This design was run with modified .lib files in place of the original ASAP7 PDK's. Gate delays, capacitances and power were changed (see the excerpt below), so these are not the results of the original ASAP7. The PDK's .lef, .gds and wire RC files are unchanged.

[src/rtl/tick_set_ctrl_if.sv]
// tick_set_ctrl_if: raw buttons in, time-base tick / field enables / display controls out
interface tick_set_ctrl_if #(parameter int NFIELD = 6);
  logic              btn_mode_n_i;
  logic              btn_inc_n_i;
  logic              tick_o;
  logic [NFIELD-1:0] en_field_o;
  logic              set_mode_o;
  logic [2:0]        sel_field_o;
  logic              blink_o;
  modport slave  (input  btn_mode_n_i, btn_inc_n_i,
                  output tick_o, en_field_o, set_mode_o, sel_field_o, blink_o);
  modport master (output btn_mode_n_i, btn_inc_n_i,
                  input  tick_o, en_field_o, set_mode_o, sel_field_o, blink_o);
endinterface

[src/rtl/tick_set_ctrl.sv]
// tick_set_ctrl: time-base tick, MODE/INC debounce and set-mode field enables; define AUTO_REPEAT_EN for INC auto-repeat
module tick_set_ctrl #(
  parameter int CLK_HZ        = 50_000_000,
  parameter int TICK_HZ       = 1,
  parameter int DB_CYCLES     = 1_000_000,
  parameter int NFIELD        = 6,
  parameter int BLINK_DIV     = CLK_HZ / 4,
  parameter int REPEAT_DELAY  = CLK_HZ / 2,
  parameter int REPEAT_PERIOD = CLK_HZ / 8
) (
  input logic             clk,
  input logic             reset_n,
  tick_set_ctrl_if.slave  bus
);
  localparam int DIV = CLK_HZ / TICK_HZ;
  localparam int PW  = $clog2(DIV);
  localparam int DW  = $clog2(DB_CYCLES + 1);
  localparam int BW  = $clog2(BLINK_DIV + 1);
  localparam int SW  = $clog2(NFIELD + 1);
  localparam logic [SW-1:0] RUN  = '0;
  localparam logic [SW-1:0] LAST = SW'(NFIELD);
  logic [1:0]    s1_q, s2_q, db_q, ev_q;
  logic [DW-1:0] dcnt_q [2];
  logic [SW-1:0] state_q, state_d;
  logic [PW-1:0] pcnt_q, pcnt_d;
  logic [BW-1:0] bcnt_q, bcnt_d;
  logic [2:0]    sel;
  logic          blink_q, blink_d, en_q, tick, in_set, mode_ev, inc_ev, rep_ev;
  assign mode_ev = ev_q[0];
  assign inc_ev  = ev_q[1];
  assign tick    = pcnt_q == PW'(DIV - 1);
  assign in_set  = state_q != RUN;
  // two-flop synchronisers; levels are inverted so 1 means pressed (bit 0 MODE, bit 1 INC)
  always_ff @(posedge clk or negedge reset_n)
    if (!reset_n) begin
      s1_q <= '0;
      s2_q <= '0;
    end else begin
      s1_q <= ~{bus.btn_inc_n_i, bus.btn_mode_n_i};
      s2_q <= s1_q;
    end
  // debouncers: level flips after DB_CYCLES differing samples in a row, press edge gives a one-cycle event
  always_ff @(posedge clk or negedge reset_n)
    if (!reset_n) begin
      db_q <= '0;
      ev_q <= '0;
      for (int b = 0; b < 2; b++) dcnt_q[b] <= '0;
    end else begin
      for (int b = 0; b < 2; b++) begin
        ev_q[b] <= s2_q[b] & ~db_q[b] & (dcnt_q[b] == DW'(DB_CYCLES - 1));
        if (s2_q[b] == db_q[b]) dcnt_q[b] <= '0;
        else if (dcnt_q[b] == DW'(DB_CYCLES - 1)) begin
          db_q[b]   <= s2_q[b];
          dcnt_q[b] <= '0;
        end else dcnt_q[b] <= dcnt_q[b] + 1'b1;
      end
    end
  // FSM state register: 0 is RUN, k+1 is SET_k
  always_ff @(posedge clk or negedge reset_n)
    if (!reset_n) state_q <= RUN;
    else state_q <= state_d;
  // FSM next state: each MODE event steps RUN -> SET_0 -> ... -> SET_last -> RUN
  always_comb state_d = !mode_ev ? state_q : state_q == LAST ? RUN : state_q + 1'b1;
  // prescaler restarts on return to RUN; blink phase restarts on every state change
  always_comb begin
    pcnt_d  = (in_set && state_d == RUN) || tick ? '0 : pcnt_q + 1'b1;
    bcnt_d  = state_d != state_q || !in_set || bcnt_q == BW'(BLINK_DIV - 1) ? '0 : bcnt_q + 1'b1;
    blink_d = state_d == state_q && in_set && (blink_q ^ (bcnt_q == BW'(BLINK_DIV - 1)));
  end
  // datapath registers; an INC (or repeat) pulse is issued the cycle after its event, MODE wins a tie
  always_ff @(posedge clk or negedge reset_n)
    if (!reset_n) begin
      pcnt_q  <= '0;
      bcnt_q  <= '0;
      blink_q <= 1'b0;
      en_q    <= 1'b0;
    end else begin
      pcnt_q  <= pcnt_d;
      bcnt_q  <= bcnt_d;
      blink_q <= blink_d;
      en_q    <= in_set && !mode_ev && (inc_ev || rep_ev);
    end
`ifdef AUTO_REPEAT_EN
  localparam int RW = $clog2((REPEAT_DELAY > REPEAT_PERIOD ? REPEAT_DELAY : REPEAT_PERIOD) + 1);
  logic [RW-1:0] rcnt_q;
  logic          rep_q;
  assign rep_ev = in_set && db_q[1] && !mode_ev && rcnt_q != '0 &&
                  rcnt_q == (rep_q ? RW'(REPEAT_PERIOD) : RW'(REPEAT_DELAY));
  // repeat timer: armed by an INC press in SET, counts while held, dropped on release or MODE
  always_ff @(posedge clk or negedge reset_n)
    if (!reset_n) begin
      rcnt_q <= '0;
      rep_q  <= 1'b0;
    end else if (in_set && inc_ev && !mode_ev) begin
      rcnt_q <= RW'(1);
      rep_q  <= 1'b0;
    end else if (!in_set || !db_q[1] || mode_ev) begin
      rcnt_q <= '0;
      rep_q  <= 1'b0;
    end else if (rep_ev) begin
      rcnt_q <= RW'(1);
      rep_q  <= 1'b1;
    end else if (rcnt_q != '0) rcnt_q <= rcnt_q + 1'b1;
`else
  assign rep_ev = 1'b0;
`endif
  // FSM outputs: tick drives field 0 in RUN, INC pulses drive the selected field in SET
  always_comb begin
    sel             = in_set ? 3'(state_q - 1'b1) : 3'd0;
    bus.tick_o      = tick;
    bus.set_mode_o  = in_set;
    bus.sel_field_o = sel;
    bus.blink_o     = blink_q;
    bus.en_field_o  = !in_set ? NFIELD'(tick) : en_q ? NFIELD'(1) << sel : '0;
  end
endmodule

[src/flat_wrapper.sv]
// flat-port wrapper written by rule: the top's interface ports become plain ports
module tick_set_ctrl_flat 
#(
  parameter int CLK_HZ        = 50_000_000,
  parameter int TICK_HZ       = 1,
  parameter int DB_CYCLES     = 1_000_000,
  parameter int NFIELD        = 6,
  parameter int BLINK_DIV     = CLK_HZ / 4,
  parameter int REPEAT_DELAY  = CLK_HZ / 2,
  parameter int REPEAT_PERIOD = CLK_HZ / 8
)
  (clk, reset_n, bus_btn_mode_n_i, bus_btn_inc_n_i, bus_tick_o, bus_en_field_o, bus_set_mode_o, bus_sel_field_o, bus_blink_o);
  tick_set_ctrl_if #(.NFIELD(NFIELD)) bus_i ();
  input logic clk;
  input logic reset_n;
  input wire logic [$bits(bus_i.btn_mode_n_i)-1:0] bus_btn_mode_n_i;
  input wire logic [$bits(bus_i.btn_inc_n_i)-1:0] bus_btn_inc_n_i;
  output wire logic [$bits(bus_i.tick_o)-1:0] bus_tick_o;
  output wire logic [$bits(bus_i.en_field_o)-1:0] bus_en_field_o;
  output wire logic [$bits(bus_i.set_mode_o)-1:0] bus_set_mode_o;
  output wire logic [$bits(bus_i.sel_field_o)-1:0] bus_sel_field_o;
  output wire logic [$bits(bus_i.blink_o)-1:0] bus_blink_o;
  assign bus_i.btn_mode_n_i = bus_btn_mode_n_i;
  assign bus_i.btn_inc_n_i = bus_btn_inc_n_i;
  assign bus_tick_o = bus_i.tick_o;
  assign bus_en_field_o = bus_i.en_field_o;
  assign bus_set_mode_o = bus_i.set_mode_o;
  assign bus_sel_field_o = bus_i.sel_field_o;
  assign bus_blink_o = bus_i.blink_o;
  tick_set_ctrl #(.CLK_HZ(CLK_HZ), .TICK_HZ(TICK_HZ), .DB_CYCLES(DB_CYCLES), .NFIELD(NFIELD), .BLINK_DIV(BLINK_DIV), .REPEAT_DELAY(REPEAT_DELAY), .REPEAT_PERIOD(REPEAT_PERIOD)) u_core (.clk(clk), .reset_n(reset_n), .bus(bus_i));
endmodule
[config.mk]
export PLATFORM = asap7
export DESIGN_NAME = tick_set_ctrl_flat
export DESIGN_NICKNAME = d
export VERILOG_FILES = /design/src/rtl/tick_set_ctrl_if.sv /design/src/rtl/tick_set_ctrl.sv /design/src/flat_wrapper.sv
export SDC_FILE = /design/constraint.sdc
export NUM_CORES = 1
export LEC_CHECK = 0
export BUFFER_PORTS_ARGS = -buffer_cell BUFx2_ASAP7_75t_R
export CAP_MARGIN = 10
export CORE_MARGIN = 0.5
export CORE_UTILIZATION = 30
export CORNER = TC
export CTS_BUF_LIST = BUFx4_ASAP7_75t_R BUFx8_ASAP7_75t_R BUFx16f_ASAP7_75t_R
export CTS_CLUSTER_DIAMETER = 25
export CTS_CLUSTER_SIZE = 16
export DETAILED_ROUTE_END_ITERATION = 12
export SLEW_MARGIN = 20
export SYNTH_ARGS = -nofsm -noshare
export SYNTH_HDL_FRONTEND = slang
export SYNTH_SLANG_ARGS = --single-unit
export TC_NLDM_LIB_FILES = /design/modified/asap7sc7p5t_AO_RVT_TT_nldm_211120.lib /design/modified/asap7sc7p5t_INVBUF_RVT_TT_nldm_220122.lib /design/modified/asap7sc7p5t_OA_RVT_TT_nldm_211120.lib /design/modified/asap7sc7p5t_SIMPLE_RVT_TT_nldm_211120.lib /design/modified/asap7sc7p5t_SEQ_RVT_TT_nldm_220123.lib
[constraint.sdc]
# times in ps, capacitances in fF
create_clock -name clk -period 420 [get_ports clk]
set_clock_uncertainty 20 [all_clocks]
set_input_delay 63 -clock clk [delete_from_list [all_inputs] [get_ports clk]]
set_output_delay 63 -clock clk [all_outputs]
set_load 0.5 [all_outputs]
[asap7_excerpts/config.mk]
# From asap7/config.mk (excerpt)
# The design's config.mk overrides what is set with ?=.
export DONT_USE_CELLS          = *x1p*_ASAP7* *xp*_ASAP7*
export DONT_USE_CELLS          += SDF* ICG*
export IO_PLACER_H             ?= M4
export IO_PLACER_V             ?= M5
export PLACE_DENSITY ?= 0.60
export MIN_ROUTING_LAYER       ?= M2
export MIN_CLK_ROUTING_LAYER   ?= M4
export MAX_ROUTING_LAYER       ?= M7
[asap7_excerpts/tech.lef]
# From asap7/lef/asap7_tech_1x_201209.lef (excerpt)
LAYER M1
  TYPE ROUTING ;
  DIRECTION VERTICAL ;
  PITCH 0.036 ;
  WIDTH 0.018 ;
END M1
LAYER M2
  TYPE ROUTING ;
  DIRECTION HORIZONTAL ;
  WIDTH 0.018 ;
  PITCH 0.045 0.036 ;
END M2
LAYER M3
  TYPE ROUTING ;
  DIRECTION VERTICAL ;
  PITCH 0.036 ;
  WIDTH 0.018 ;
END M3
LAYER M4
  TYPE ROUTING ;
  DIRECTION HORIZONTAL ;
  PITCH 0.048 ;
  WIDTH 0.024 ;
END M4
LAYER M5
  TYPE ROUTING ;
  DIRECTION VERTICAL ;
  PITCH 0.048 ;
  WIDTH 0.024 ;
END M5
LAYER M6
  TYPE ROUTING ;
  DIRECTION HORIZONTAL ;
  PITCH 0.064 ;
  WIDTH 0.032 ;
END M6
LAYER M7
  TYPE ROUTING ;
  DIRECTION VERTICAL ;
  PITCH 0.064 ;
  WIDTH 0.032 ;
  TYPE ROUTING ;
  DIRECTION VERTICAL ;
END M7
# From asap7/lef/asap7sc7p5t_28_R_1x_220121a.lef (excerpt)
SITE asap7sc7p5t
  CLASS CORE ;
  SIZE 0.054 BY 0.270 ;
END asap7sc7p5t
[asap7_excerpts/setRC.tcl]
# From asap7/setRC.tcl (excerpt)
# kohm/um and fF/um, for estimates until the routed wires are extracted.
set_layer_rc -layer M2 -resistance 4.62311E-02 -capacitance 1.84542E-01
set_layer_rc -layer M3 -resistance 3.63251E-02 -capacitance 1.53955E-01
set_layer_rc -layer M4 -resistance 2.03083E-02 -capacitance 1.89434E-01
set_layer_rc -layer M5 -resistance 1.93005E-02 -capacitance 1.71593E-01
set_layer_rc -layer M6 -resistance 1.18619E-02 -capacitance 1.76146E-01
set_layer_rc -layer M7 -resistance 1.25311E-02 -capacitance 1.47030E-01
set_wire_rc -signal -resistance 3.23151E-02 -capacitance 1.73323E-01
set_wire_rc -clock -resistance 5.13971E-02 -capacitance 1.44549E-01
[asap7_excerpts/modified/cells.lib]
/* modified .lib (not the original values) */
/* An excerpt, not the whole library; the values are the modified ones that the flow read. It holds,
   for a selection of cell families, the type with the most instances after synthesis of run 1. It
   also covers part of the worst setup path after layout of run 1. Some of that path's arcs have
   their delay table, with only the index points near the path's slews and loads. The other tables
   are samples, cut to their first index points. Units and nominal conditions, the same in each
   file, are given once. Other cells, attributes and tables are omitted. */
/* /design/modified/asap7sc7p5t_AO_RVT_TT_nldm_211120.lib (modified) */
library (asap7sc7p5t_AO_RVT_TT_nldm_211120) {
  delay_model : table_lookup;
  capacitive_load_unit (1,ff);
  leakage_power_unit : "1pW";
  time_unit : "1ps";
  voltage_unit : "1V";
  nom_voltage : 0.7;
  lu_table_template (delay_template_7x7_x1) {
    variable_1 : input_net_transition;
    variable_2 : total_output_net_capacitance;
  }
  cell (AO21x1_ASAP7_75t_R) {
    area : 0.08748;
    leakage_power () {
      value : 242.666;
    }
    pin (Y) {
      direction : output;
      function : "(A1 * A2) + (B)";
      max_capacitance : 46.08;
      timing () {
        related_pin : "A1";
        timing_sense : positive_unate;
        timing_type : combinational;
        cell_rise (delay_template_7x7_x1) {
          index_1 ("5, 10, 20");
          index_2 ("0.72, 1.44");
          values ( \
            "12.9579, 15.5013", \
            "13.819, 16.361", \
            "15.4005, 17.9453" \
          );
        }
      }
    }
    pin (A1) {
      direction : input;
      capacitance : 0.606067;
    }
    pin (A2) {
      direction : input;
      capacitance : 0.621322;
    }
    pin (B) {
      direction : input;
      capacitance : 0.622103;
    }
  }
}
/* /design/modified/asap7sc7p5t_INVBUF_RVT_TT_nldm_220122.lib (modified) */
library (asap7sc7p5t_INVBUF_RVT_TT_nldm_211120) {
  lu_table_template (delay_template_7x7_x1) {
    variable_1 : input_net_transition;
    variable_2 : total_output_net_capacitance;
  }
  cell (BUFx2_ASAP7_75t_R) {
    area : 0.0729;
    leakage_power () {
      value : 192.361;
    }
    pin (Y) {
      direction : output;
      function : "A";
      max_capacitance : 92.16;
      timing () {
        related_pin : "A";
        timing_sense : positive_unate;
        timing_type : combinational;
        cell_rise (delay_template_7x7_x1) {
          index_1 ("5, 10");
          index_2 ("1.44, 2.88");
          values ( \
            "13.3685, 15.9859", \
            "14.7718, 17.3342" \
          );
        }
      }
    }
    pin (A) {
      direction : input;
      capacitance : 0.630449;
    }
  }
  cell (INVx1_ASAP7_75t_R) {
    area : 0.04374;
    leakage_power () {
      value : 77.2498;
    }
    pin (Y) {
      direction : output;
      function : "!A";
      max_capacitance : 46.08;
      timing () {
        related_pin : "A";
        timing_sense : negative_unate;
        timing_type : combinational;
        cell_rise (delay_template_7x7_x1) {
          index_1 ("10, 20, 40");
          index_2 ("0.72, 1.44, 2.88");
          values ( \
            "5.65458, 7.55034, 11.2534", \
            "7.53558, 9.92459, 13.757", \
            "10.1984, 13.4541, 18.3535" \
          );
        }
      }
    }
    pin (A) {
      direction : input;
      capacitance : 0.60133;
    }
  }
}
/* /design/modified/asap7sc7p5t_OA_RVT_TT_nldm_211120.lib (modified) */
library (asap7sc7p5t_OA_RVT_TT_nldm_211120) {
  lu_table_template (delay_template_7x7_x1) {
    variable_1 : input_net_transition;
    variable_2 : total_output_net_capacitance;
  }
  cell (OA211x2_ASAP7_75t_R) {
    area : 0.11664;
    pin (Y) {
      direction : output;
      function : "(A1 * B * C) + (A2 * B * C)";
      max_capacitance : 92.16;
      timing () {
        related_pin : "A1";
        timing_sense : positive_unate;
        timing_type : combinational;
        cell_rise (delay_template_7x7_x1) {
          index_1 ("5, 10, 20");
          index_2 ("1.44, 2.88");
          values ( \
            "22.1418, 25.6656", \
            "23.3277, 26.8559", \
            "25.9327, 29.4482" \
          );
        }
      }
    }
    pin (A1) {
      direction : input;
      capacitance : 0.463687;
    }
    pin (A2) {
      direction : input;
      capacitance : 0.491063;
    }
    pin (B) {
      direction : input;
      capacitance : 0.374121;
    }
    pin (C) {
      direction : input;
      capacitance : 0.384231;
    }
  }
  cell (OAI21x1_ASAP7_75t_R) {
    area : 0.11664;
    leakage_power () {
      value : 396.441;
    }
    pin (Y) {
      direction : output;
      function : "(!A1 * !A2) + (!B)";
      max_capacitance : 46.08;
    }
    pin (A1) {
      direction : input;
      capacitance : 1.05678;
    }
    pin (A2) {
      direction : input;
      capacitance : 0.904872;
    }
    pin (B) {
      direction : input;
      capacitance : 1.18816;
    }
  }
}
/* /design/modified/asap7sc7p5t_SIMPLE_RVT_TT_nldm_211120.lib (modified) */
library (asap7sc7p5t_SIMPLE_RVT_TT_nldm_211120) {
  lu_table_template (delay_template_7x7_x1) {
    variable_1 : input_net_transition;
    variable_2 : total_output_net_capacitance;
  }
  power_lut_template (power_template_7x7_x1) {
    variable_1 : input_transition_time;
    variable_2 : total_output_net_capacitance;
  }
  cell (AND3x1_ASAP7_75t_R) {
    area : 0.08748;
    leakage_power () {
      value : 222.68;
    }
    pin (Y) {
      direction : output;
      function : "(A * B * C)";
      max_capacitance : 46.08;
      timing () {
        related_pin : "B";
        timing_sense : positive_unate;
        timing_type : combinational;
        cell_rise (delay_template_7x7_x1) {
          index_1 ("10, 20");
          index_2 ("0.72, 1.44");
          values ( \
            "15.1831, 17.5387", \
            "16.608, 18.9501" \
          );
        }
      }
      internal_power () {
        related_pin : "C";
        rise_power (power_template_7x7_x1) {
          index_1 ("5, 10");
          index_2 ("0.72, 1.44, 2.88");
          values ( \
            "0.101919, 0.106365, 0.111143", \
            "0.0985673, 0.102809, 0.107617" \
          );
        }
      }
    }
    pin (A) {
      direction : input;
      capacitance : 0.754886;
    }
    pin (B) {
      direction : input;
      capacitance : 0.707859;
    }
    pin (C) {
      direction : input;
      capacitance : 0.706931;
    }
  }
  cell (NAND2x1_ASAP7_75t_R) {
    area : 0.08748;
    leakage_power () {
      value : 195.244;
    }
    pin (Y) {
      direction : output;
      function : "(!A) + (!B)";
      max_capacitance : 46.08;
      timing () {
        related_pin : "A";
        timing_sense : negative_unate;
        timing_type : combinational;
        cell_rise (delay_template_7x7_x1) {
          index_1 ("5, 10");
          index_2 ("0.72, 1.44");
          values ( \
            "5.39609, 6.93748", \
            "6.2881, 7.88008" \
          );
        }
      }
      internal_power () {
        related_pin : "B";
        rise_power (power_template_7x7_x1) {
          index_1 ("5, 10, 20");
          index_2 ("0.72, 1.44");
          values ( \
            "0.151238, 0.157254", \
            "0.145288, 0.150002", \
            "0.139402, 0.142989" \
          );
        }
      }
    }
    pin (A) {
      direction : input;
      capacitance : 1.32685;
    }
    pin (B) {
      direction : input;
      capacitance : 1.32704;
    }
  }
  cell (NOR2x1_ASAP7_75t_R) {
    area : 0.08748;
    leakage_power () {
      value : 192.848;
    }
    pin (Y) {
      direction : output;
      function : "(!A * !B)";
      max_capacitance : 46.08;
      timing () {
        related_pin : "A";
        timing_sense : negative_unate;
        timing_type : combinational;
        cell_rise (delay_template_7x7_x1) {
          index_1 ("5, 10, 20");
          index_2 ("0.72, 1.44");
          values ( \
            "7.59685, 9.89336", \
            "8.8276, 11.1422", \
            "10.7817, 13.3573" \
          );
        }
      }
    }
    pin (A) {
      direction : input;
      capacitance : 1.41192;
    }
    pin (B) {
      direction : input;
      capacitance : 1.43422;
    }
  }
  cell (OR3x1_ASAP7_75t_R) {
    area : 0.08748;
    leakage_power () {
      value : 221.282;
    }
    pin (Y) {
      direction : output;
      function : "(A) + (B) + (C)";
      max_capacitance : 46.08;
      timing () {
        related_pin : "C";
        timing_sense : positive_unate;
        timing_type : combinational;
        cell_fall (delay_template_7x7_x1) {
          index_1 ("20, 40, 80");
          index_2 ("2.88, 5.76, 11.52");
          values ( \
            "25.2215, 31.6051, 43.4688", \
            "27.5554, 33.9209, 45.8093", \
            "31.0534, 37.5295, 49.4847" \
          );
        }
      }
    }
    pin (A) {
      direction : input;
      capacitance : 0.603339;
    }
    pin (B) {
      direction : input;
      capacitance : 0.564123;
    }
    pin (C) {
      direction : input;
      capacitance : 0.564415;
    }
  }
  cell (OR5x1_ASAP7_75t_R) {
    area : 0.11664;
    pin (Y) {
      direction : output;
      function : "(A) + (B) + (C) + (D) + (E)";
      max_capacitance : 46.08;
      timing () {
        related_pin : "E";
        timing_sense : positive_unate;
        timing_type : combinational;
        cell_fall (delay_template_7x7_x1) {
          index_1 ("20, 40");
          index_2 ("2.88, 5.76");
          values ( \
            "37.3369, 44.6897", \
            "39.342, 46.6938" \
          );
        }
      }
    }
    pin (A) {
      direction : input;
      capacitance : 0.526994;
    }
    pin (B) {
      direction : input;
      capacitance : 0.47906;
    }
    pin (C) {
      direction : input;
      capacitance : 0.477366;
    }
    pin (D) {
      direction : input;
      capacitance : 0.478009;
    }
    pin (E) {
      direction : input;
      capacitance : 0.516063;
    }
  }
  cell (TIEHIx1_ASAP7_75t_R) {
    area : 0.04374;
    leakage_power () {
      value : 1.54323;
    }
    pin (H) {
      direction : output;
      function : "1";
    }
  }
  cell (XOR2x2_ASAP7_75t_R) {
    area : 0.16038;
    leakage_power () {
      value : 387.658;
    }
    pin (Y) {
      direction : output;
      function : "(A * !B) + (!A * B)";
      max_capacitance : 92.16;
      timing () {
        related_pin : "A";
        timing_sense : positive_unate;
        timing_type : combinational;
        when : "!B";
        cell_rise (delay_template_7x7_x1) {
          index_1 ("5, 10, 20");
          index_2 ("1.44, 2.88, 5.76");
          values ( \
            "20.1577, 23.5763, 29.4353", \
            "21.2133, 24.6296, 30.4885", \
            "23.1706, 26.571, 32.4094" \
          );
        }
      }
    }
    pin (A) {
      direction : input;
      capacitance : 1.29838;
    }
    pin (B) {
      direction : input;
      capacitance : 1.37056;
    }
  }
}
/* /design/modified/asap7sc7p5t_SEQ_RVT_TT_nldm_220123.lib (modified) */
library (asap7sc7p5t_SEQ_RVT_TT_nldm_220123) {
  lu_table_template (delay_template_7x7) {
    variable_1 : input_net_transition;
    variable_2 : total_output_net_capacitance;
  }
  power_lut_template (passive_power_template_7x1) {
    variable_1 : input_transition_time;
  }
  cell (DFFASRHQNx1_ASAP7_75t_R) {
    area : 0.37908;
    leakage_power () {
      value : 487.658;
    }
    pin (QN) {
      direction : output;
      function : "IQN";
      max_capacitance : 46.08;
      timing () {
        related_pin : "CLK";
        timing_sense : non_unate;
        timing_type : rising_edge;
        cell_fall (delay_template_7x7) {
          index_1 ("20, 40, 80");
          index_2 ("1.44, 2.88, 5.76");
          values ( \
            "36.6658, 41.9376, 49.7279", \
            "39.9515, 45.2249, 53.0175", \
            "44.7181, 49.9929, 57.7877" \
          );
        }
      }
    }
    pin (CLK) {
      direction : input;
      capacitance : 0.638801;
      internal_power () {
        when : "(!D * !RESETN * !SETN * !QN)";
        rise_power (passive_power_template_7x1) {
          index_1 ("5, 10, 20");
          values ( \
            "0.240313, 0.237697, 0.233305" \
          );
        }
      }
    }
    pin (D) {
      direction : input;
      capacitance : 0.775117;
    }
    pin (RESETN) {
      direction : input;
      capacitance : 1.02091;
    }
    pin (SETN) {
      direction : input;
      capacitance : 1.48964;
    }
    ff (IQN,IQNN) {
      clear : "!SETN";
      clocked_on : "CLK";
      next_state : "!D";
      preset : "!RESETN";
    }
  }
}
Results with the modified .lib:
**Word-level counts from Yosys, hierarchy flattened**

Index checks and enable logic that the tools add are counted.

- Register bits after elaboration: 103
- Bits in latches: 0
- RAM bits: 0
- Memory bits (read-only): 0
- Bits of input ports: 4
- Word-level logic and storage cells: 63
- Memories: 0

- $add $sub $neg: 6
- Multiply operators: 0
- Divide/modulo/power cells: 0
- $lt $le $gt $ge: 0
- Equality and inequality tests: 9
- Shift operators: 1
- Multiplexer cells: 11
- Bitwise logic cells: 10
- Reductions and logical operators: 14

Operators by type and width:

| operator | number |
|---|---|
| $mux W20 | 4 |
| $add A20 B1 Y20 const B | 2 |
| $eq A20 B20 Y1 const B | 2 |
| $add A26 B1 Y26 const B | 1 |
| $eq A26 B26 Y1 const B | 1 |
| $mux W26 | 1 |
| $add A24 B1 Y24 const B | 1 |
| $eq A24 B24 Y1 const B | 1 |
| $mux W24 | 1 |
| $mux W6 | 2 |
| $mux W3 | 3 |
| $shl A1 B3 Y6 const A | 1 |
| $logic_and A1 B1 Y1 | 5 |
| $and A1 B1 Y1 | 4 |
| $not A1 Y1 | 4 |
| $reduce_and A2 Y1 | 2 |
| $add A3 B1 Y3 const B | 1 |
| $eq A3 B3 Y1 | 1 |
| $eq A3 B3 Y1 const B | 1 |
| $logic_not A3 Y1 | 1 |
| $logic_or A1 B1 Y1 | 3 |
| $ne A3 B3 Y1 | 1 |
| $reduce_bool A3 Y1 | 1 |
| $sub A3 B1 Y3 const B | 1 |
| 4 further kinds | 6 |

**Longest topological paths before layout**

Gate-level depths: netlist of run 1.

- Depth in word-level cells: 7
- Gate-level depth with buffers: 8

**Least setup slack after synthesis of run 1**

Ideal clock, no wire load.

- Kind: reg2out
- Start point: register u_core.pcnt_q[0]
- End point: output bus_en_field_o[0]
- Arrival time: 170.8 ps
- Required time: 337.0 ps
- Path slack: 166.2 ps
- Stages on the path, launching flop included: 7
- Buffers on the path: 1
- Path through: DFFASRHQNx1 -> OR5x1 -> OR3x1 -> INVx1 -> AND3x1 -> OA211x2 -> BUFx2

- Cells in the longest elaborated chain, start to end: 2

RTL lines:

| element | RTL line | text |
|---|---|---|
| from (decl) | tick_set_ctrl.sv:25 | `logic [PW-1:0] pcnt_q, pcnt_d;` |
| from (signal assigned) | tick_set_ctrl.sv:78 | `pcnt_q <= pcnt_d;` |
| $eq A26 B26 Y1 | tick_set_ctrl.sv:31 | `assign tick = pcnt_q == PW'(DIV - 1);` |
| $mux W6 | tick_set_ctrl.sv:114 | `bus.en_field_o = !in_set ? NFIELD'(tick) : en_q ? NFIELD'(1) << sel : '0;` |
| to (decl) | flat_wrapper.sv:19 | `output wire logic [$bits(bus_i.en_field_o)-1:0] bus_en_field_o;` |

No other way between the ends.

**Worst setup path after layout of run 1**

Same ends and word-level chain as after synthesis.

**Use of the excerpt's cells after synthesis of run 1**

Instances and area:

| cell type | number | area of all instances (um^2) |
|---|---|---|
| DFFASRHQNx1 | 103 | 39.045 |
| AND3x1 | 67 | 5.861 |
| NAND2x1 | 46 | 4.024 |
| OR3x1 | 33 | 2.887 |
| INVx1 | 30 | 1.312 |
| OAI21x1 | 25 | 2.916 |
| BUFx2 | 22 | 1.604 |
| XOR2x2 | 17 | 2.726 |
| NOR2x1 | 14 | 1.225 |
| OA211x2 | 8 | 0.933 |
| OR5x1 | 8 | 0.933 |
| AO21x1 | 4 | 0.350 |
| TIEHIx1 | 1 | 0.044 |
| types not in the excerpt (14) | 109 | 11.081 |
| total | 487 | 74.941 |

**Slew, load and delay along the final worst setup path of run 1**

Loads are pin plus wire capacitance. Wire resistance can move a delay away from a plain table lookup.

- Kind: reg2out
- Launch clock arrival: 55.5 ps

Arc by arc:

| cell type | timing arc | edge in and out | wire delay to the input (ps) | input slew (ps) | fanout | load capacitance (fF) | arc delay (ps) | arrival at the output (ps) |
|---|---|---|---|---|---|---|---|---|
| DFFASRHQNx1 | CLK->QN | rise->fall | 0.0 | 30.6 | 5 | 4.41 | 47.5 | 103.0 |
| OR5x1 | E->Y | fall->fall | 0.5 | 29.5 | 5 | 4.58 | 42.5 | 146.0 |
| OR3x1 | C->Y | fall->fall | 0.2 | 28.0 | 4 | 3.90 | 28.3 | 174.6 |
| INVx1 | A->Y | fall->rise | 0.2 | 21.3 | 3 | 2.69 | 13.5 | 188.2 |
| AND3x1 | B->Y | rise->rise | 0.2 | 18.5 | 1 | 0.53 | 15.8 | 204.2 |
| OA211x2 | A1->Y | rise->rise | 0.0 | 7.6 | 1 | 0.68 | 20.9 | 225.1 |
| BUFx2 | A->Y | rise->rise | 0.0 | 9.9 | 1 | 0.61 | 13.3 | 238.4 |

- Arrival time: 238.5 ps
- Required time: 337.0 ps
- Path slack: 98.5 ps

Results with the modified .lib:
==> results of run 1 <==
-- layout by cell type, fill, tap and decap left out, drive strengths merged --
cell / synthesis / layout
AND3: 67 / 67
CKINVDC: 0 / 3
INV: 30 / 33
AND2: 28 / 28
AND5: 5 / 5
XOR2: 17 / 17
NAND2: 46 / 46
AO21: 4 / 4
OA21: 3 / 3
BUF: 25 / 29
OR5: 10 / 10
OR2: 22 / 22
OA211: 8 / 8
OR3: 33 / 33
XNOR2: 6 / 6
AOI22: 1 / 1
NOR2: 14 / 14
AND4: 12 / 12
AOI21: 1 / 1
OAI21: 25 / 25
OR4: 26 / 26
DFFASRHQN: 103 / 103
TIEHI: 1 / 103
-- worst min path at each step --
stage / endpoint / start / slack [ps] / cells past startpoint
after floorplan: u_core.s2_q[0]$_DFF_PN0_ / u_core.s1_q[0]$_DFF_PN0_ / 7 / 1
after global placement: u_core.s2_q[0]$_DFF_PN0_ / u_core.s1_q[0]$_DFF_PN0_ / 7 / 1
after detailed placement: u_core.s2_q[0]$_DFF_PN0_ / u_core.s1_q[0]$_DFF_PN0_ / 7 / 1
after CTS: u_core.s1_q[1]$_DFF_PN0_ / bus_btn_inc_n_i / 0.4 / 3
after global routing: u_core.s1_q[1]$_DFF_PN0_ / bus_btn_inc_n_i / 0.004 / 3
final: u_core.s1_q[1]$_DFF_PN0_ / bus_btn_inc_n_i / 3 / 3
-- what timing repair did --
action                                 in CTS  in global routing
setup buffers                               0                  0
hold buffers                                2                  0
endpoints found under the hold margin       2                  0
-- kinds of logic (layout without fill, tap and decap cells) --
family,Yosys count,count (layout),share of synthesized area
DFF,103,103,0.521
xor gates and xnor gates,23,23,0.0494
AOI/OAI and AO/OA,42,42,0.0636
buffers and inverters,55,65,0.0444
other,1,103,0.000584
and+or+nand+nor,263,263,0.321
-- critical path: cells and delay by family (launching register included) --
kind	cells	cell delay, ps
AND/OR/NAND/NOR	3	87
AO/OA/AOI/OAI	1	21
flip-flops	1	48
buffers and inverters	2	27
-- through the flow --
step / hold slack (ps) / instance area, um^2
after floorplan: 6.71 / 79.4
after global placement: 6.84 / 82.1
after detailed placement: 6.98 / 82.1
after CTS: 0.367 / 84.8
after global routing: 0.00354 / 84.8
final: 3.32 / 84.8
-- area by class of cell --
class	count	area, um^2
clock buffer	10	1.24
clock inverter	6	1.30
fill	1104	161
inverter	30	1.31
multi-input combinational	328	32.5
sequential	103	39.0
tap	116	3.38
tie	103	4.51
timing repair buffer	19	1.49
-- routing by layer --
layer,up-vias,GRT usage,part of all wire
M1,1790,-,-
M5,0,0.0117,0.013
M4,13,0.0156,0.056
M2,2706,0.124,0.42
M7,-,0,0
M6,0,0,0
M3,175,0.105,0.51
-- report_power, final --
group	internal (W)	switching (W)	leakage (nW)
clock network	0.0000419	0.000136	3.74
logic	0.00000364	0.0000203	82.3
registers	0.000148	0.00000257	25.2
total	0.000194	0.000159	111
-- flip-flops by register name, summed over array words and instances (netlist names), 2 cells and up --
name,count
u_core.ev_q,2
u_core.db_q,2
u_core.s2_q,2
u_core.s1_q,2
u_core.dcnt_q,40
u_core.bcnt_q,24
u_core.pcnt_q,26
u_core.state_q,3
==> impl_metrics.sql, run 1 <==
INSERT INTO impl_metrics (metric_group, metric, value, unit) VALUES
('die', 'die-height', '16.8', 'um'),
('placed_design', 'placed_cells', '697', ''),
('critical_path', 'startpoint_type', 'flop', ''),
('critical_path', 'critical_path.max_fanout', '5', ''),
('die', 'fp.dieW', '16.8', 'um'),
('sta', 'drv_slew', '0', ''),
('drt', 'detail-route-antenna-nets', '0', ''),
('hold_path', 'hp-class', 'in2reg', ''),
('synthesis', 'synth_area_leaders', 'DFFASRHQNx1_ASAP7_75t_R 52%, AND3x1_ASAP7_75t_R 7.8%, NAND2x1_ASAP7_75t_R 5.4%, OAI21x1_ASAP7_75t_R 3.9%, OR3x1_ASAP7_75t_R 3.9%', ''),
('synthesis', 'synthTopCellsByCount', '103 x DFFASRHQNx1_ASAP7_75t_R, 67 x AND3x1_ASAP7_75t_R, 46 x NAND2x1_ASAP7_75t_R', ''),
('synthesis', 'synth_cells', '487', ''),
('critical_path', 'worstSetupEndpointType', 'output pin', ''),
('synthesis', 'synth.most_common_cell', 'DFFASRHQNx1_ASAP7_75t_R', ''),
('drt', 'detailedRoute.firstPassIterationCount', '4', ''),
('clock_tree', 'cts-buffers-inserted', '9', ''),
('sta', 'slew-limit-headroom', '0.437', ''),
('run', 'drv_cap', '0', ''),
('synthesis', 'synth_largest_area_cell', 'DFFASRHQNx1_ASAP7_75t_R', ''),
('power_and_ir_drop', 'ir_worst_vdd', '0.00193', 'V'),
('clock_tree', 'ctsResizeCount', '0', ''),
('clock_tree', 'cts_num_sinks', '103', ''),
('layout', 'area_growth', '13.2', '%'),
('layout', 'final_core_utilization', '0.345', ''),
('critical_path', 'crit_chain', 'OR5x1 -> OR3x1 -> INVx1 -> AND3x1 -> OA211x2 -> BUFx2', ''),
('critical_path', 'worst_ep_required', '337', 'ps'),
('layout', 'antenna_cells_inserted', '0', ''),
('power_and_ir_drop', 'finalPower', '0.000352', 'W'),
('grt', 'global_route.overflow_total', '0', ''),
('status', 'run_status', 'complete, no violations', ''),
('synthesis', 'synth.distinct_cells', '27', ''),
('placed_design', 'port-buffer-count', '15', ''),
('synthesis', 'synth-async-reset-ratio', '1.00', ''),
('synthesis', 'synth.cell_area', '74.9', 'um^2'),
('placed_design', 'finalWeightedCongestion', '0.544', ''),
('sta', 'tightest_slew', '180', 'ps'),
('grt', 'total_track_usage', '0.0524', ''),
('synthesis', 'synth_top_area_share', '0.521', ''),
('drt', 'viasPerCell', '6.55', ''),
('drt', 'drt_wl_total', '1170', 'um'),
('sta', 'timing_hold_violations_final', '0', ''),
('sta', 'setup_total_negative_slack', '0', 'ps'),
('grt', 'grt_start_max_net_pins', '50', ''),
('synthesis', 'yosysSeqAreaShare', '0.521', ''),
('sta', 'setup_ws', '98.5', 'ps'),
('critical_path', 'reg2regPathDepth', '4', ''),
('critical_path', 'critical_path.startpoint', 'u_core.pcnt_q[0]$_DFF_PN0_', ''),
('critical_path', 'criticalPathCategory', 'reg2out', ''),
('layout', 'fin_nets', '598', ''),
('clock_tree', 'clk_path_buf_depth', '2', ''),
('critical_path', 'timing.critical_path.to', 'bus_en_field_o[0]', ''),
('synthesis', 'synth_seq_cells', '103', ''),
('layout', 'finish.cell_count_without_fillers', '715', ''),
('die', 'num_rows', '58', ''),
('sta', 'min_period_over_period', '0.765', ''),
('clock_tree', 'tritoncts', 'done', ''),
('critical_path', 'critical_path.reg2reg.endpoint', 'u_core.bcnt_q[17]$_DFF_PN0_', ''),
('synthesis', 'synth.avg_cell_area', '0.154', 'um^2'),
('placed_design', 'place_worst_setup_slack', '160', 'ps'),
('clock_tree', 'htree_levels', '3', ''),
('clock_tree', 'clk_transition_reported_paths', '31', 'ps'),
('critical_path', 'regToRegSetupSlack', '160', 'ps'),
('die', 'core', '246', 'um^2'),
('drt', 'post_drt_wl_per_cell', '1.64', 'um'),
('die', 'die-area', '282', 'um^2'),
('grt', 'grt_first_pass_wirelength', '1990', 'um'),
('drt', 'detail_route.drc_violations', '0', ''),
('drt', 'dr.first_iter.drc_count', '128', ''),
('critical_path', 'timing.critical_path.arrival', '238', 'ps'),
('die', 'top_level_ports', '16', ''),
('die', 'initial_utilization', '0.305', ''),
('sta', 'clock.fmax', '3110', 'MHz');
Power figures use the tool's default switching activity.
==> run 2: changes to the inputs <==
- clock period: 420 -> 265 ps (I/O delays scaled with it)
Results with the modified .lib:
==> run 2 against run 1 <==
The flow now finishes with violations (negative setup slack); final area grew 1.9%; sequential power grew 58%; global-route usage grew 0.17 points; utilization grew 0.67 points; largest cell class unchanged.
==> impl_metrics.sql, run 2 (same netlist as run 1, synthesis figures left out) <==
INSERT INTO impl_metrics (metric_group, metric, value, unit) VALUES
('hold_path', 'hp-class', 'in2reg', ''),
('sta', 'drv_slew', '0', ''),
('die', 'fp.dieW', '16.8', 'um'),
('sta', 'rsz0062_at_grt', 'true', ''),
('layout', 'most-common-layout-cells', '103 x DFFASRHQNx1_ASAP7_75t_R, 103 x TIEHIx1_ASAP7_75t_R, 67 x AND3x1_ASAP7_75t_R', ''),
('clock_tree', 'cts-buffers-inserted', '9', ''),
('drt', 'post_drt_wl_per_cell', '1.64', 'um'),
('grt', 'grt_first_pass_wirelength', '2050', 'um'),
('drt', 'viasPerCell', '6.48', ''),
('drt', 'detail-route-antenna-nets', '0', ''),
('grt', 'total_track_usage', '0.0542', ''),
('clock_tree', 'cts_root_buffer', 'BUFx4_ASAP7_75t_R', ''),
('die', 'die-area', '282', 'um^2'),
('critical_path', 'startpoint_type', 'flop', ''),
('die', 'core', '246', 'um^2'),
('critical_path', 'critical_path.max_fanout', '3', ''),
('status', 'violations_in_the_final_reports', 'negative setup slack', ''),
('die', 'num_rows', '58', ''),
('sta', 'final_period_minus_worst_setup_slack', '273', 'ps'),
('drt', 'detail_route.drc_violations', '0', ''),
('sta', 'whs', '3.56', 'ps'),
('critical_path', 'worst_ep_required', '205', 'ps'),
('grt', 'global_route.overflow_total', '0', ''),
('sta', 'timing_hold_violations_final', '0', ''),
('sta', 'setup_total_negative_slack', '-7.77', 'ps'),
('clock_tree', 'tritoncts', 'done', ''),
('grt', 'vias_in_the_first_global_route', '4467', ''),
('die', 'initial_utilization', '0.305', ''),
('grt', 'grt_start_max_net_pins', '34', ''),
('drt', 'drt_wl_total', '1210', 'um'),
('layout', 'fillerInstances', '1103', ''),
('layout', 'fin_nets', '622', ''),
('layout', 'biggestRegsByFlops', 'u_core.dcnt_q: 40 flops, u_core.pcnt_q: 26 flops, u_core.bcnt_q: 24 flops', ''),
('layout', 'register_area', '39.0', 'um^2'),
('layout', 'regMostFlops', 'u_core.dcnt_q', ''),
('drt', 'dr_total_vias', '4788', ''),
('sta', 'slew-limit-headroom', '0.652', ''),
('placed_design', 'finalWeightedCongestion', '0.562', ''),
('layout', 'drive_gt1_frac', '0.236', ''),
('power_and_ir_drop', 'power_per_cell_area', '6370', 'nW/um^2'),
('layout', 'final_core_utilization', '0.351', ''),
('critical_path', 'timing.critical_path.arrival', '213', 'ps'),
('clock_tree', 'clk_path_buf_depth', '2', ''),
('die', 'die-height', '16.8', 'um'),
('clock_tree', 'htree_levels', '3', ''),
('drt', 'dr.first_iter.drc_count', '126', ''),
('sta', 'setup_ws', '-7.77', 'ps'),
('layout', 'antenna_cells_inserted', '0', ''),
('run', 'drv_cap', '0', ''),
('clock_tree', 'clk_transition_reported_paths', '30', 'ps'),
('layout', 'area_growth', '15.4', '%'),
('power_and_ir_drop', 'static_leak', '117', 'nW'),
('sta', 'min_period_over_period', '1.03', ''),
('clock_tree', 'clock_latency_on_the_worst_skew_pair', '57', 'ps'),
('die', 'top_level_ports', '16', ''),
('placed_design', 'port-buffer-count', '15', ''),
('drt', 'detailedRoute.firstPassIterationCount', '3', ''),
('sta', 'tightest_slew', '111', 'ps'),
('placed_design', 'place_worst_setup_slack', '27.1', 'ps'),
('clock_tree', 'cts_num_sinks', '103', ''),
('status', 'run_status', 'finished, violations left', ''),
('layout', 'multi_input_logic_area', '32.6', 'um^2'),
('layout', 'largest_register_ff_count', '40', ''),
('sta', 'clock.fmax', '3670', 'MHz'),
('placed_design', 'dpl.hpwl', '846', 'um'),
('power_and_ir_drop', 'ir_worst_vdd', '0.00207', 'V'),
('sta', 'timing.final.setup_violations', '1', ''),
('critical_path', 'criticalPathCategory', 'reg2out', ''),
('critical_path', 'worstSetupEndpointType', 'output pin', '');
-- run 2: changes by cell type in the layout (fill, tap and decap cells not counted), sizes merged --
cell	before	now
INV	33	35
BUF	29	53
CKINVDC	3	1
-- run 2: final timing paths --
path	slack, ps	start	end	cells past startpoint
max in group asynchronous	167	reset_n	u_core.dcnt_q[24]$_DFF_PN0_	4
min in group asynchronous	12	reset_n	u_core.dcnt_q[30]$_DFF_PN0_	4
min reg2reg	6	u_core.s1_q[1]$_DFF_PN0_	u_core.s2_q[1]$_DFF_PN0_	1
max reg2reg	22	u_core.bcnt_q[1]$_DFF_PN0_	u_core.bcnt_q[19]$_DFF_PN0_	5
max	-8	u_core.pcnt_q[22]$_DFF_PN0_	bus_en_field_o[0]	6
min	4	bus_btn_inc_n_i	u_core.s1_q[1]$_DFF_PN0_	5
-- run 2: final cells by class --
cell class / instances / area share
well taps: 116 / 0.0391
flip-flops and latches: 103 / 0.452
clock inverters: 6 / 0.00961
clock buffers: 10 / 0.0143
repair buffers: 43 / 0.0412
tie cells: 103 / 0.0521
multi-input cells: 328 / 0.377
inverters: 30 / 0.0153
-- run 2: critical path, cell delays in order, from the launching register on --
cell and delay (ps):
DFFASRHQNx1_ASAP7_75t_R 43, OR4x1_ASAP7_75t_R 28, NOR2x1_ASAP7_75t_R 11, AND4x2_ASAP7_75t_R 26
AND3x1_ASAP7_75t_R 15, OA211x2_ASAP7_75t_R 21, BUFx3_ASAP7_75t_R 12
-- run 2: repair_timing --
item	4_1_cts	5_1_grt
gates cloned	0	0
pin swaps	4	1
hold buffers	8	1
endpoints found under the hold margin	24	3
gates resized for setup	3	1
setup endpoints to repair	2	1
setup buffers	7	1
-- run 2: metal layers --
layer	global-route usage	wire (um)
M2	0.131	503
M3	0.106	616
M4	0.0121	72
M5	0.0167	21
M6	0	0
M7	0	0
-- run 2: metrics by stage --
step / area (um^2) / power [W] / instances
after floorplan: 79.4 / 0.000271 / 589
after global placement: 83.0 / 0.000285 / 706
after detailed placement: 83.0 / 0.000285 / 706
after CTS: 86.3 / 0.000555 / 737
after global routing: 86.4 / 0.000572 / 739
final: 86.4 / 0.000551 / 739
-- run 2: power by group --
group          switching, W  internal, W  leakage [nW]
Sequential       0.00000413     0.000235          25.2
Clock              0.000207    0.0000641          3.42
Combinational     0.0000331   0.00000691          88.3
==> run 3: changes to the inputs <==
- CORE_MARGIN: 0.5 -> default
Results with the modified .lib:
==> run 3 against run 2 <==
The run still ends with negative setup slack unresolved; sequential share of layout area is 0.21 points lower; clock power shrank 3%; critical path depth did not move; global-route usage down 0.51 points; utilization is essentially flat; final cell count up 0.41%; hold slack worse by 2.5 ps; sequential power about the same; setup slack improved by 4.5 ps; fmax is 1.7% higher; total power fell by 1.2%; routed wire length grew 2.6%; largest power group unchanged.
==> impl_metrics.sql, run 3 (same netlist as run 1, synthesis figures left out) <==
INSERT INTO impl_metrics (metric_group, metric, value, unit) VALUES
('status', 'run_status', 'finished, violations left', ''),
('status', 'violations_in_the_final_reports', 'negative setup slack', ''),
('sta', 'tightest_slew', '90.0', 'ps'),
('critical_path', 'worst_ep_required', '205', 'ps'),
('clock_tree', 'cts-buffers-inserted', '9', ''),
('critical_path', 'crit_chain', 'OR4x1 -> NOR2x1 -> AND4x2 -> AND3x1 -> OA211x2 -> BUFx3', ''),
('sta', 'timing.final.setup_violations', '1', ''),
('layout', 'most-common-layout-cells', '103 x DFFASRHQNx1_ASAP7_75t_R, 103 x TIEHIx1_ASAP7_75t_R, 67 x AND3x1_ASAP7_75t_R', ''),
('placed_design', 'place_area', '83.1', 'um^2'),
('layout', 'regMostFlops', 'u_core.dcnt_q', ''),
('clock_tree', 'cts_root_buffer', 'BUFx4_ASAP7_75t_R', ''),
('die', 'top_level_ports', '16', ''),
('layout', 'antenna_cells_inserted', '0', ''),
('layout', 'fin_nets', '626', ''),
('placed_design', 'placed_cells', '706', ''),
('grt', 'grt_start_max_net_pins', '31', ''),
('drt', 'detail_route.drc_violations', '0', ''),
('power_and_ir_drop', 'ir_worst_vdd', '0.00216', 'V'),
('sta', 'clock.fmax', '3730', 'MHz'),
('grt', 'global_route.overflow_total', '0', ''),
('critical_path', 'critical_path.slowest_cell', 'DFFASRHQNx1_ASAP7_75t_R', ''),
('layout', 'drive_gt1_frac', '0.236', ''),
('grt', 'grt_first_pass_wirelength', '2110', 'um'),
('power_and_ir_drop', 'power_per_cell_area', '6260', 'nW/um^2'),
('drt', 'drt_wl_total', '1250', 'um'),
('drt', 'detailedRoute.firstPassIterationCount', '4', ''),
('die', 'die-area', '317', 'um^2'),
('die', 'num_rows', '58', ''),
('grt', 'total_track_usage', '0.0490', ''),
('die', 'initial_utilization', '0.303', ''),
('power_and_ir_drop', 'static_leak', '118', 'nW'),
('layout', 'finish.cell_count_without_fillers', '742', ''),
('layout', 'largest_register_ff_count', '40', ''),
('die', 'fp.dieW', '17.8', 'um'),
('drt', 'viasPerCell', '6.61', ''),
('critical_path', 'criticalPathCategory', 'reg2out', ''),
('run', 'drv_cap', '0', ''),
('critical_path', 'cp.depth', '6', ''),
('sta', 'rsz0062_at_grt', 'true', ''),
('sta', 'slew-limit-headroom', '0.719', ''),
('placed_design', 'finalWeightedCongestion', '0.536', ''),
('sta', 'final_period_minus_worst_setup_slack', '268', 'ps'),
('die', 'core', '247', 'um^2'),
('drt', 'routedLengthm2', '514', 'um'),
('critical_path', 'regToRegSetupSlack', '23', 'ps'),
('critical_path', 'critical_path.n_buffers_inverters', '1', ''),
('sta', 'drv_slew', '0', ''),
('critical_path', 'worst_path_largest_cell_delay', '42', 'ps'),
('critical_path', 'timing.critical_path.arrival', '209', 'ps'),
('clock_tree', 'clk_transition_reported_paths', '29', 'ps'),
('clock_tree', 'tritoncts', 'done', ''),
('critical_path', 'reg2regPathDepth', '5', ''),
('hold_path', 'hp-class', 'in2async', ''),
('drt', 'post_drt_wl_per_cell', '1.68', 'um'),
('layout', 'fin_area', '86.9', 'um^2'),
('drt', 'dr_wl_m3', '629', 'um'),
('drt', 'detail-route-antenna-nets', '0', ''),
('clock_tree', 'clock_latency_on_the_worst_skew_pair', '56', 'ps'),
('power_and_ir_drop', 'finalPower', '0.000544', 'W'),
('critical_path', 'worstSetupEndpointType', 'output pin', ''),
('layout', 'area_growth', '15.9', '%'),
('critical_path', 'startpoint_type', 'flop', ''),
('layout', 'biggestRegsByFlops', 'u_core.dcnt_q: 40 flops, u_core.pcnt_q: 26 flops, u_core.bcnt_q: 24 flops', ''),
('critical_path', 'timing.critical_path.to', 'bus_en_field_o[0]', ''),
('critical_path', 'critical_path.startpoint', 'u_core.pcnt_q[23]$_DFF_PN0_', ''),
('drt', 'routed-wl-m4', '82', 'um'),
('clock_tree', 'cts_num_sinks', '103', ''),
('clock_tree', 'htree_levels', '3', ''),
('clock_tree', 'clk_path_buf_depth', '2', ''),
('grt', 'vias_in_the_first_global_route', '4517', ''),
('sta', 'min_period_over_period', '1.01', ''),
('critical_path', 'cpLargestDelayFamily', 'simple AND/OR/NAND/NOR gates', ''),
('sta', 'timing_hold_violations_final', '0', ''),
('critical_path', 'critical_path.reg2reg.endpoint', 'u_core.bcnt_q[19]$_DFF_PN0_', ''),
('sta', 'setup_ws', '-3.27', 'ps'),
('die', 'die-height', '17.8', 'um'),
('placed_design', 'dpl.hpwl', '864', 'um'),
('drt', 'dr.first_iter.drc_count', '114', ''),
('placed_design', 'port-buffer-count', '15', ''),
('critical_path', 'worst_r2r_startpoint', 'u_core.bcnt_q[0]$_DFF_PN0_', ''),
('critical_path', 'critical_path.max_fanout', '3', ''),
('drt', 'dr_total_vias', '4901', '');
## run 3: through the flow
| step | hold WS (ps) | worst slack [ps] | util | TNS (ps) |
|---|---|---|---|---|
| after global routing | 0.633 | -10.4 | 0.352 | -10.4 |
| after global placement | 7.09 | 29.3 | 0.337 | 0 |
| after floorplan | 6.71 | 19.1 | - | 0 |
| final | 1.06 | -3.27 | 0.352 | -3.27 |
| after CTS | 0.724 | -5.15 | 0.352 | -5.15 |
| after detailed placement | 7.15 | 26.5 | 0.337 | 0 |
## run 3: report_power, final
group | total [W] | switching, W | leakage (nW) | internal [W]
clock network | 0.000264 | 0.000198 | 3.24 | 0.0000656
logic | 0.0000407 | 0.0000333 | 89.9 | 0.00000724
registers | 0.000239 | 0.00000415 | 25.2 | 0.000235
total | 0.000544 | 0.000236 | 118 | 0.000308
## run 3: final cells by class
| type | instances | area [um^2] |
|---|---|---|
| inverter | 30 | 1.31 |
| tap | 116 | 3.38 |
| tie | 103 | 4.51 |
| multi-input combinational | 328 | 32.5 |
| sequential | 103 | 39.0 |
| clock inverter | 4 | 0.642 |
| fill | 1112 | 160 |
| timing repair buffer | 47 | 4.08 |
| clock buffer | 11 | 1.34 |
## run 3: what timing repair did
action / in CTS / in global routing
endpoints found under the hold margin: 31 / 0
endpoints found under the setup margin: 2 / 1
gates cloned: 0 / 0
setup buffers: 12 / 0
hold buffers: 9 / 0
pin swaps: 5 / 1
gates resized for setup: 2 / 0
## run 3: worst register-to-register path: cells and delay by family, from the launching register on
family	cells	stage delay (ps)
XOR/XNOR	1	33
flip-flops	1	47
AND/OR/NAND/NOR	4	132
## run 3: worst min-delay path by stage
stage	start	endpoint	slack, ps	cells past startpoint
2_1_floorplan	u_core.s1_q[0]$_DFF_PN0_	u_core.s2_q[0]$_DFF_PN0_	7	1
3_3_place_gp	u_core.s1_q[0]$_DFF_PN0_	u_core.s2_q[0]$_DFF_PN0_	7	1
3_5_place_dp	u_core.s1_q[0]$_DFF_PN0_	u_core.s2_q[0]$_DFF_PN0_	7	1
4_1_cts	reset_n	u_core.bcnt_q[8]$_DFF_PN0_	0.7	3
5_1_grt	bus_btn_inc_n_i	u_core.s1_q[1]$_DFF_PN0_	0.6	5
6_report	reset_n	u_core.bcnt_q[8]$_DFF_PN0_	1	3
## run 3: routing by layer
metal | global-route usage | share of wire | up-vias
M1 | - | - | 1844
M2 | 0.116 | 0.41 | 2818
M3 | 0.0985 | 0.50 | 223
M4 | 0.0119 | 0.066 | 16
M5 | 0.0136 | 0.016 | 0
M6 | 0 | 0 | 0
M7 | 0 | 0 | -
